`src/rtl/shift_add_multiplier.sv`:
```
// ---------------------------------------------------------------------------
// shift_add_multiplier
//
// Sequential 4x4 unsigned multiplier built from the classic shift-add
// datapath ({C, A, Q} with multiplicand M). One partial-product step is
// retired per clock, so a multiply takes four CALC cycles followed by a
// single DONE cycle.
//
// Ports
//   clk    in   1  clock, all state updates on the rising edge
//   rst    in   1  synchronous active-high reset
//   start  in   1  begin a multiply (only looked at while idle)
//   a      in   4  multiplicand, captured when start is accepted
//   b      in   4  multiplier, captured when start is accepted
//   p      out  8  registered product, held until the next result
//   busy   out  1  high while the multiply steps are running
//   done   out  1  one-cycle pulse, p is valid while it is high
// ---------------------------------------------------------------------------
module shift_add_multiplier (
  input  logic       clk,
  input  logic       rst,
  input  logic       start,
  input  logic [3:0] a,
  input  logic [3:0] b,
  output logic [7:0] p,
  output logic       busy,
  output logic       done
);

  typedef enum logic [1:0] {
    IDLE = 2'd0,
    CALC = 2'd1,
    DONE = 2'd2
  } state_e;

  state_e     state_q, state_d;
  logic [3:0] m_q, m_d;     // multiplicand
  logic [3:0] a_q, a_d;     // accumulator (high half of the product)
  logic [3:0] q_q, q_d;     // multiplier, shifts out as the low half fills
  logic       c_q, c_d;     // carry out of the accumulator add
  logic [2:0] cnt_q, cnt_d; // completed steps
  logic [7:0] p_q, p_d;     // result register

  // Pre-shift value of {C, A} for the current step.
  logic [4:0] sum;
  logic [3:0] addend;
  logic       carry;

  // Ripple adder: A + (Q[0] ? M : 0). Gating the addend covers the
  // "no add" case without a separate mux on the accumulator.
  always_comb begin
    // NOTE: blocking assignments here, so carry ripples bit by bit within
    // the same evaluation; registers below use non-blocking only.
    addend = q_q[0] ? m_q : 4'd0;
    carry  = 1'b0;
    sum    = 5'd0;
    for (int i = 0; i < 4; i++) begin
      sum[i] = a_q[i] ^ addend[i] ^ carry;
      carry  = (a_q[i] & addend[i]) | (carry & (a_q[i] ^ addend[i]));
    end
    sum[4] = carry;
  end

  // Next-state and datapath control.
  always_comb begin
    // NOTE: every signal gets a hold default first, so no path through the
    // case leaves one unassigned and no latch is inferred.
    state_d = state_q;
    m_d     = m_q;
    a_d     = a_q;
    q_d     = q_q;
    c_d     = c_q;
    cnt_d   = cnt_q;
    p_d     = p_q;

    unique case (state_q)
      IDLE: begin
        if (start) begin
          m_d     = a;
          q_d     = b;
          a_d     = 4'd0;
          c_d     = 1'b0;
          cnt_d   = 3'd0;
          state_d = CALC;
        end
      end

      CALC: begin
        // Shift {C, A, Q} right by one with 0 entering at C.
        c_d   = 1'b0;
        a_d   = sum[4:1];
        q_d   = {sum[0], q_q[3:1]};
        cnt_d = cnt_q + 3'd1;
        // Fourth step: the post-shift {A, Q} is the full product.
        if (cnt_q == 3'd3) begin
          p_d     = {sum[4:1], sum[0], q_q[3:1]};
          state_d = DONE;
        end
      end

      DONE: begin
        state_d = IDLE;
      end

      default: begin
        state_d = IDLE;
      end
    endcase
  end

  always_ff @(posedge clk) begin
    if (rst) begin
      // NOTE: every register, datapath included, is cleared so that p reads
      // zero after reset and an interrupted multiply leaves nothing behind.
      state_q <= IDLE;
      m_q     <= 4'd0;
      a_q     <= 4'd0;
      q_q     <= 4'd0;
      c_q     <= 1'b0;
      cnt_q   <= 3'd0;
      p_q     <= 8'h00;
    end else begin
      state_q <= state_d;
      m_q     <= m_d;
      a_q     <= a_d;
      q_q     <= q_d;
      c_q     <= c_d;
      cnt_q   <= cnt_d;
      p_q     <= p_d;
    end
  end

  // The carry register is refilled with 0 by every shift, so between steps
  // it always reads zero; it is kept as architectural state but not consumed.
  logic unused_c;
  assign unused_c = c_q;

  assign p    = p_q;
  assign busy = (state_q == CALC);
  assign done = (state_q == DONE);

endmodule

```
`config.mk`:
```
export PLATFORM = asap7
export DESIGN_NAME = shift_add_multiplier
export DESIGN_NICKNAME = d
export VERILOG_FILES = /design/src/rtl/shift_add_multiplier.sv
export SDC_FILE = /design/constraint.sdc
export NUM_CORES = 1
export LEC_CHECK = 0
export BUFFER_PORTS_ARGS = -buffer_cell BUFx2_ASAP7_75t_R
export CORE_ASPECT_RATIO = 0.75
export CORE_MARGIN = 1
export CORE_UTILIZATION = 58
export CORNER = TC
export CTS_BUF_LIST = BUFx2_ASAP7_75t_R BUFx4_ASAP7_75t_R BUFx8_ASAP7_75t_R
export CTS_CLUSTER_DIAMETER = 25
export CTS_CLUSTER_SIZE = 28
export DETAILED_ROUTE_END_ITERATION = 10
export PLACE_DENSITY = 0.95
export SLEW_MARGIN = 0
export SYNTH_ARGS = -nofsm -noshare
export SYNTH_HDL_FRONTEND = slang
export SYNTH_SLANG_ARGS = --single-unit
export TNS_END_PERCENT = 1
```
`constraint.sdc`:
```
# times in ps, capacitances in fF
create_clock -name clk -period 358 [get_ports clk]
set_clock_uncertainty 10 [all_clocks]
set_input_delay 17.9 -clock clk [delete_from_list [all_inputs] [get_ports clk]]
set_output_delay 17.9 -clock clk [all_outputs]
set_load 3 [all_outputs]
```
### After elaboration in Yosys (flattened, before gate mapping)

Cells that the tools add are included.

| storage, ports and cells | value |
|---|---|
| logic and storage cells | 45 |
| output and inout port bits | 10 |
| bits in registers | 25 |

| cells by class | value |
|---|---|
| equal/unequal tests | 5 |
| $add $sub $neg | 1 |
| reduce and logical (&&, ||, !) cells | 6 |
| bitwise operators | 17 |
| multiplexer cells | 10 |

Operators with widths:

| operator | number |
|---|---|
| $pmux W4 S2 | 2 |
| $mux W4 | 3 |
| $reduce_and A2 Y1 | 4 |
| $and A1 B1 Y1 | 7 |
| $xor A1 B1 Y1 | 7 |
| $pmux W3 S2 | 1 |
| $mux W2 | 2 |
| $pmux W2 S2 | 1 |
| $add A3 B1 Y3 const B | 1 |
| $eq A3 B2 Y1 const B | 1 |
| $mux W3 | 1 |
| $or A1 B1 Y1 | 3 |
| $eq A2 B1 Y1 const B | 1 |
| $eq A2 B2 Y1 const B | 1 |
| $logic_not A2 Y1 | 1 |
| $ne A2 B1 Y1 const B | 1 |
| $ne A2 B2 Y1 const B | 1 |
| $reduce_bool A2 Y1 | 1 |

### Longest topological paths before layout

Gate-level depths: netlist of the first run.

| logic depth | value |
|---|---|
| depth after elaboration | 9 |
| gate-level depth with buffers | 8 |
| mapped depth without buffers | 8 |

### Least setup slack after synthesis of the first run

No wires, ideal clock.

| timing | value |
|---|---|
| kind | reg2reg |
| start point | reg q_q[0] |
| end point | reg a_q[2] |
| path buffers | 0 |
| slack | 55.6 ps |
| required time | 330.9 ps |
| arrival | 275.4 ps |
| clock period less this slack | 302.4 ps |
| cell stages (with the launch flop) | 9 |
| path through | DFFHQNx1 > OR3x1 > INVx1 > FAx1 > INVx1 > FAx1 > FAx1 > AO32x1 > AND2x2 |

| between the ends | value |
|---|---|
| word-level cells in the longest chain between the ends | 8 |
| elaborated cells on any way between the ends | 13 |
| those cells by class | 2 x mux; 11 x bitwise |

RTL lines:

| element | RTL line | text |
|---|---|---|
| from (decl) | 39 | `logic [3:0] q_q, q_d;` |
| from (signal assigned) | 126 | `q_q <= q_d;` |
| $mux W4 * | 54 | `addend = q_q[0] ? m_q : 4'd0;` |
| $and A1 B1 Y1 / $xor A1 B1 Y1 (equally long branches) | 59 | `carry = (a_q[i] & addend[i]) \| (carry & (a_q[i] ^ addend[i]));` |
| $and A1 B1 Y1 | 59 |  |
| $or A1 B1 Y1 | 59 |  |
| $and A1 B1 Y1 | 59 |  |
| $or A1 B1 Y1 | 59 |  |
| $xor A1 B1 Y1 * | 58 | `sum[i] = a_q[i] ^ addend[i] ^ carry;` |
| via sum[3] | 45 | `logic [4:0] sum;` |
| $pmux W4 S2 * | 76 | `unique case (state_q)` |
| to (signal assigned) | 117 | `a_q <= 4'd0;` |
| to (signal assigned) | 125 | `a_q <= a_d;` |
| to (decl) | 38 | `logic [3:0] a_q, a_d;` |

Mark *: on every way through the listed nets, which the timed path passes. The rest lies on a longest branch.
A chain may end at the register's enable or synchronous reset.

### Worst setup path after layout of the first run

Same ends and word-level chain as after synthesis.

==> results of run 1 <==
power by group:
group           total, W  switching (W)  internal, W
clock network  0.0000349      0.0000235    0.0000114
registers      0.0000890     0.00000341    0.0000855
logic          0.0000204     0.00000981    0.0000105
total           0.000144      0.0000367     0.000108
how the worst min path moves through the flow:
stage | endpoint | startpoint | slack (ps)
CTS | m_q[3]$_SDFFE_PP0P_ | a[3] | 0.3
global route | state_q[0]$_SDFFE_PP0P_ | start | 2
detailed placement | q_q[2]$_SDFFE_PP0P_ | b[2] | 36
global placement | q_q[1]$_SDFFE_PP0P_ | b[1] | 35
floorplan | q_q[0]$_SDFFE_PP0P_ | b[0] | 19
finish | state_q[0]$_SDFFE_PP0P_ | start | 0.7
per-layer routing:
metal  track usage, %  vias up  part of all wire [%]
M7                  0        -                     0
M6                  0        0                     0
M5               2.17        0                   3.2
M4               3.92       15                    13
M3               14.5       81                    48
M2               14.1      639                    36
M1                  -      491                     -
cell type report:
cell class | instances | area (um2)
Fill cell | 137 | 6.40
Inverter | 26 | 1.18
Tap cell | 32 | 0.933
Sequential cell | 25 | 7.29
Clock buffer | 4 | 0.292
Multi-Input combinational cell | 69 | 7.58
Timing Repair Buffer | 40 | 2.92
metrics by stage:
step / cells / cell area, um2 / worst slack (ps) / power [W]
after global routing: 196 / 20.2 / 21.3 / 0.000147
after floorplan: 126 / 16.8 / 55.6 / 0.000105
final: 196 / 20.2 / 36.1 / 0.000144
after CTS: 192 / 19.9 / 37.7 / 0.000143
after global placement: 172 / 18.4 / 47.7 / 0.000108
after detailed placement: 172 / 18.4 / 39.8 / 0.000109
Yosys cell counts (all sizes together), types with 2 or more instances:
cell	n	area, um2
AND2	5	0.437
AND3	2	0.175
AO21	4	0.350
AO32	3	0.350
AOI221	3	0.612
BUF	6	0.700
DFFHQN	25	7.29
FA	3	0.612
INV	26	1.18
NAND2	12	1.05
NOR2	6	0.583
OA21	6	0.612
OA211	12	1.40
OR3	5	0.437
placed cells by master, fill, tap and decap left out:
cell	n
AO21x1	4
AND3x1	2
OR4x1	1
OR5x1	1
OAI22x1	1
INVx4	1
AO32x1	3
AOI221x1	3
AO221x1	1
NOR2x1	5
AND4x1	1
NAND2x1	12
FAx1	3
OA21x2	6
AOI21x1	1
OR2x2	1
AND2x2	5
INVx1	25
OA211x2	12
BUFx2	44
DFFHQNx1	25
AO33x2	1
OR3x1	5
NOR2x2	1
registers in the layout, indices dropped and copies added (netlist names):
| register | flops |
|---|---|
| a_q | 4 |
| m_q | 4 |
| state_q | 2 |
| p | 8 |
| cnt_q | 3 |
| q_q | 4 |
cell families after synthesis:
logic type	share of synthesized area (%)
AOI/OAI and AO/OA	23.2
adders and majority gates	3.66
buffers and inverters	11.2
DFF	43.5
and+or+nand+nor	18.5
critical path: cells and delay by family, from the launching register on:
kind / cells / cell delay [ps]
adder cells (fa/ha/maj): 3 / 100
flip-flops: 1 / 78
AND/OR/NAND/NOR: 2 / 58
buffers and inverters: 2 / 34
AO/OA/AOI/OAI: 1 / 32
==> flow_summary.toml, run 1 <==
[critical_path]
start_kind = "flop"
crit_top_cell = "FAx1"
crit_chain = "OR3x1 > INVx1 > FAx1 > INVx1 > FAx1 > FAx1 > AO32x1 > AND2x2"
critical_path_required_ps = 387
endpoint = "a_q[2]$_SDFFE_PP0P_"
arrival_ps = 351
cp_slowest_stage_delay_ps = 78
endpoint_kind = "flop"
cp_max_fo = 6
path_class = "flop to flop"
crit_start = "q_q[0]$_SDFFE_PP0P_"
r2r-start = "q_q[0]$_SDFFE_PP0P_"
r2r_end = "a_q[2]$_SDFFE_PP0P_"
cpMaxStageDelayCell = "DFFHQNx1"
reg2reg_slack_ps = 36
reg2reg_depth = 8

[sta]
slew_violations = 0
fin_crit_sh_pct = 89.9
whs_ps = 0.670
post-route-min-period_ps = 322
worstMarginPinSlew_ps = 135
finalSetupViolCount = 0
final_hold_viol_count = 0
setup_tns_ps = 0
slew_headroom_pct = 57.9
rsz0062_at_grt = "false"
max_freq_ghz = 3.11

[routing]
wl_m4_um = 36
dr_wl_m3_um = 135
m2Wirelength_um = 101
wl_um = 283
dr.first_iter.drc_count = 49
drc = 0
drt_pass1_iterations = 2
via_count = 1226
viasPerCell = 6.26
drtAntennaViolNets = 0
wl_per_cell_um = 1.44

[placement]
dpl.hpwl_um = 203
numPortBuffers = 20
place_congestion = 0.480

[cells_and_area]
n_antenna_cell = 0
fin_util_pct = 75.9
area.growth.synth_to_final_pct = 20.5
nets = 179
final_layout_size_suffix_gt1_share_pct = 43.3

[die]
start_util_pct = 63.0
io_pins = 21
dieArea_um2 = 54.6
die_h_um = 6.65
die_width_um = 8.21
row_count = 16
core_um2 = 26.6

[clock_tree]
clkSlewWorstSetupHoldPaths_ps = 39
cts_buffer_depth = 2
cts_tree = "built"
numCtsBuffers = 3
htree_levels = 1
clk_latency_ps = 50
cts_resized = 0
postCtsHoldBufs = 16
clock-sinks = 25
cts_setup_buffers = 0
clock-root-buffer = "BUFx2"

[worst_hold_path]
hold_path_class = "input port to flop"
whs_path_depth = 3

[synthesis]
synth-seq-area-share_pct = 43.5
yosysWarnings = 1
synth-seq-cells = 25
syn-instance-count = 126
syn_area_per_cell_um2 = 0.133
synthFlopType = "DFFHQNx1"
synth.net_count = 140
syn_area_um2 = 16.8
ys_async_sr_fraction_pct = 0
synthDistinctLibCells = 26

[power_and_ir_drop]
p_leak_nw = 17.7
ir_drop_v = 0.00174
power.density_nw_per_um2 = 7140

[global_route]
grt_max_degree = 21
grt_pass1_wl_um = 485
grt_pass1_vias = 1160
track_usage_pct = 7.06
grt-ovfl-total = 0

[run]
cap_violations = 0

[status]
status = "complete, no violations"
(Power assumes the default switching activity.)
==> inputs of run 2 (changes only) <==
Settings changed: HOLD_SLACK_MARGIN set to 10.0.
==> flow_summary.toml, run 2 (same netlist as run 1, synthesis figures left out) <==
[sta]
rsz0062_at_grt = "false"
fin_crit_sh_pct = 90.5
max_freq_ghz = 3.09
final_hold_viol_count = 0
slew_violations = 0
worstMarginPinSlew_ps = 137
post-route-min-period_ps = 324
setup_tns_ps = 0
slew_headroom_pct = 57.3
finalSetupViolCount = 0

[cells_and_area]
fin_util_pct = 76.8
largest_register_ffs = 8
fill_cells = 129
area.growth.synth_to_final_pct = 21.8
final_layout_size_suffix_gt1_share_pct = 44.3
n_antenna_cell = 0
nets = 182
layout_common_cells = "BUFx2, INVx1, DFFHQNx1, NAND2x1, OA211x2"
final_common_cell = "BUFx2"

[global_route]
grt-ovfl-total = 0
grt_max_degree = 21
track_usage_pct = 7.53
grt_pass1_wl_um = 523
grt_pass1_vias = 1251

[worst_hold_path]
whs_path_depth = 4
hp-start = "a[1]"
whs_endpoint = "m_q[1]$_SDFFE_PP0P_"
hold_path_class = "input port to flop"

[run]
cap_violations = 0

[clock_tree]
cts_buffer_depth = 2
htree_levels = 1
cts_tree = "built"
clock-sinks = 25
numCtsBuffers = 3
clock-root-buffer = "BUFx2"
clkSlewWorstSetupHoldPaths_ps = 39
clk_latency_ps = 49
cts_setup_buffers = 0

[status]
status = "complete, no violations"

[power_and_ir_drop]
finalPower_w = 0.000145
power.density_nw_per_um2 = 7080
p_leak_nw = 17.9
ir_drop_v = 0.00167

[critical_path]
r2r_end = "a_q[2]$_SDFFE_PP0P_"
r2r-start = "q_q[0]$_SDFFE_PP0P_"
critical_path_required_ps = 386
arrival_ps = 352
path_class = "flop to flop"
start_kind = "flop"
endpoint_kind = "flop"
reg2reg_slack_ps = 34
cp_max_fo = 6
reg2reg_depth = 8

[die]
row_count = 16
start_util_pct = 63.0
core_um2 = 26.6
die_width_um = 8.21
io_pins = 21
die_h_um = 6.65
dieArea_um2 = 54.6

[routing]
drtAntennaViolNets = 0
viasPerCell = 6.30
drc = 0
dr.first_iter.drc_count = 63
wl_m4_um = 35
via_count = 1254
m2Wirelength_um = 108
wl_per_cell_um = 1.48
wl_um = 294
dr_wl_m3_um = 143
drt_pass1_iterations = 2

[placement]
place_congestion = 0.480
numPortBuffers = 20
dpl.hpwl_um = 203
[run 2: changes by cell type in the layout (fill, tap and decap cells not counted), sizes merged]
cell  delta
BUF      +3
[run 2: metal layers]
| metal | GRT usage, % | part of all wire [%] |
|---|---|---|
| M2 | 15.1 | 37 |
| M3 | 16.1 | 49 |
| M4 | 3.70 | 12 |
| M5 | 1.75 | 2.0 |
| M6 | 0 | 0 |
| M7 | 0 | 0 |
[run 2: worst max path at each step]
stage                         from             endpoint  slack [ps]  cells past startpoint
6_report       q_q[0]$_SDFFE_PP0P_  a_q[2]$_SDFFE_PP0P_          34                      8
5_1_grt        q_q[0]$_SDFFE_PP0P_  a_q[2]$_SDFFE_PP0P_          22                      8
4_1_cts        q_q[0]$_SDFFE_PP0P_  a_q[2]$_SDFFE_PP0P_          38                      8
3_5_place_dp   q_q[0]$_SDFFE_PP0P_  a_q[2]$_SDFFE_PP0P_          40                      8
3_3_place_gp   q_q[0]$_SDFFE_PP0P_  a_q[2]$_SDFFE_PP0P_          48                      8
2_1_floorplan  q_q[0]$_SDFFE_PP0P_  a_q[2]$_SDFFE_PP0P_          56                      8
[run 2: timing repair]
action | CTS | global route
gates resized for setup | 0 | 0
endpoints found under the hold margin | 14 | 0
hold buffers | 23 | 0
[run 2: where the power goes]
group          total [W]  internal, W  leakage (nW)  switching, W
Clock          0.0000346    0.0000114         0.273     0.0000231
Sequential     0.0000890    0.0000855          5.55    0.00000348
Combinational  0.0000210    0.0000110          12.1    0.00000999
[run 2: cell type report]
cell class              count  area [um2]  area share, %
flip-flops and latches     25        7.29           35.7
repair buffers             43        3.13           15.4
multi-input cells          69        7.58           37.1
well taps                  32       0.933           4.57
clock buffers               4       0.292           1.43
inverters                  26        1.18           5.79
[run 2: through the flow]
stage | area (um2) | instances | hold slack [ps] | setup slack, ps
2_1_floorplan | 16.8 | 126 | 18.7 | 55.6
6_report | 20.4 | 199 | 18.4 | 33.9
4_1_cts | 20.4 | 199 | 16.9 | 37.7
3_3_place_gp | 18.4 | 172 | 35.2 | 47.7
3_5_place_dp | 18.4 | 172 | 35.7 | 39.8
5_1_grt | 20.4 | 199 | 16.8 | 21.7
[run 2: critical path: stages (launching register included)]
cell and delay [ps]:
DFFHQNx1 78, OR3x1 37, INVx1 17, FAx1 21
INVx1 17, FAx1 28, FAx1 53, AO32x1 32
AND2x2 21
==> inputs of run 3 (changes only) <==
Settings changed: PLACE_DENSITY 0.95 to 0.83.
==> flow_summary.toml, run 3 (same netlist as run 1, synthesis figures left out) <==
[sta]
fin_crit_sh_pct = 91.5
max_freq_ghz = 3.05
post-route-min-period_ps = 327
slew_violations = 0
rsz0062_at_grt = "false"
finalSetupViolCount = 0
setup_tns_ps = 0
final_hold_viol_count = 0
whs_ps = 16.1
worstMarginPinSlew_ps = 141
slew_headroom_pct = 55.8

[power_and_ir_drop]
power.density_nw_per_um2 = 7080
finalPower_w = 0.000145
ir_drop_v = 0.00193
p_leak_nw = 18.0

[routing]
via_count = 1231
wl_m4_um = 31
drtAntennaViolNets = 0
viasPerCell = 6.16
drt_pass1_iterations = 3
dr.first_iter.drc_count = 83
m2Wirelength_um = 112
drc = 0
wl_per_cell_um = 1.49
wl_um = 298
dr_wl_m3_um = 144

[clock_tree]
cts_tree = "built"
cts_buffer_depth = 2
clk_latency_ps = 52
clock-sinks = 25
numCtsBuffers = 3
clock-root-buffer = "BUFx2"
clkSlewWorstSetupHoldPaths_ps = 41
cts_resized = 0
htree_levels = 1

[cells_and_area]
multi_input_area_um2 = 7.58
largest_register_ffs = 8
fin_util_pct = 77.0
area.growth.synth_to_final_pct = 22.2
final_common_cell = "BUFx2"
nets = 183
fill_cells = 139
regArea_um2 = 7.29
n_antenna_cell = 0
fin_area_um2 = 20.5
layout_common_cells = "BUFx2, INVx1, DFFHQNx1, NAND2x1, OA211x2"
final_layout_size_suffix_gt1_share_pct = 44.6

[critical_path]
endpoint_kind = "flop"
path_class = "flop to flop"
critical_path_required_ps = 390
cp_max_fo = 6
arrival_ps = 359
start_kind = "flop"

[global_route]
grt-ovfl-total = 0
grt_pass1_wl_um = 523
grt_max_degree = 21
grt_pass1_vias = 1258
track_usage_pct = 7.51

[die]
core_um2 = 26.6
io_pins = 21
die_width_um = 8.21
start_util_pct = 63.0
row_count = 16
die_h_um = 6.65
dieArea_um2 = 54.6

[placement]
placed_area_um2 = 18.4
dpl.hpwl_um = 201
place_congestion = 0.474
numPortBuffers = 20

[status]
status = "complete, no violations"

[worst_hold_path]
hold_path_class = "input port to flop"

[run]
cap_violations = 0
[run 3: timing repair]
action	4_1_cts	5_1_grt
hold endpoints to repair	14	0
hold buffers	24	0
setup buffers	0	0
[run 3: power by group]
group / total, W / switching (W) / internal, W
clock: 0.0000348 / 0.0000253 / 0.00000948
combinational: 0.0000211 / 0.0000100 / 0.0000110
sequential: 0.0000889 / 0.00000343 / 0.0000855
[run 3: routing by layer]
layer	part of all wire (%)	global-route usage, %	vias up
M5	3.0	2.34	0
M3	48	15.9	78
M7	0	0	-
M1	-	-	499
M6	0	0	0
M4	10	3.09	15
M2	38	15.3	639
[run 3: worst max-delay path, stage by stage, from the launching register on]
cell and delay, ps:
DFFHQNx1 79, OR3x1 37, INVx1 17, FAx1 21
INVx1 17, FAx1 27, FAx1 58, AO32x1 32
AND2x2 20
[run 3: layout make-up]
class | count | share of cell area, %
Inverter | 26 | 5.77
Timing Repair Buffer | 44 | 15.7
Sequential cell | 25 | 35.6
Multi-Input combinational cell | 69 | 37.0
Clock buffer | 3 | 1.07
Tap cell | 32 | 4.56
Clock inverter | 1 | 0.285
[run 3: metrics by stage]
step	std cells	setup WS [ps]
after floorplan	126	55.6
after global placement	172	47.4
after detailed placement	172	32.1
after CTS	200	31.2
after global routing	200	20.1
final	200	30.5
[run 3: worst paths after layout]
kind                        from                   to  slack (ps)  cells past startpoint
max reg2reg  q_q[0]$_SDFFE_PP0P_  a_q[2]$_SDFFE_PP0P_          31                      8
min                         a[1]  m_q[1]$_SDFFE_PP0P_          16                      4
min reg2reg  a_q[0]$_SDFFE_PP0P_  a_q[0]$_SDFFE_PP0P_          63                      2
max          q_q[0]$_SDFFE_PP0P_  a_q[2]$_SDFFE_PP0P_          31                      8
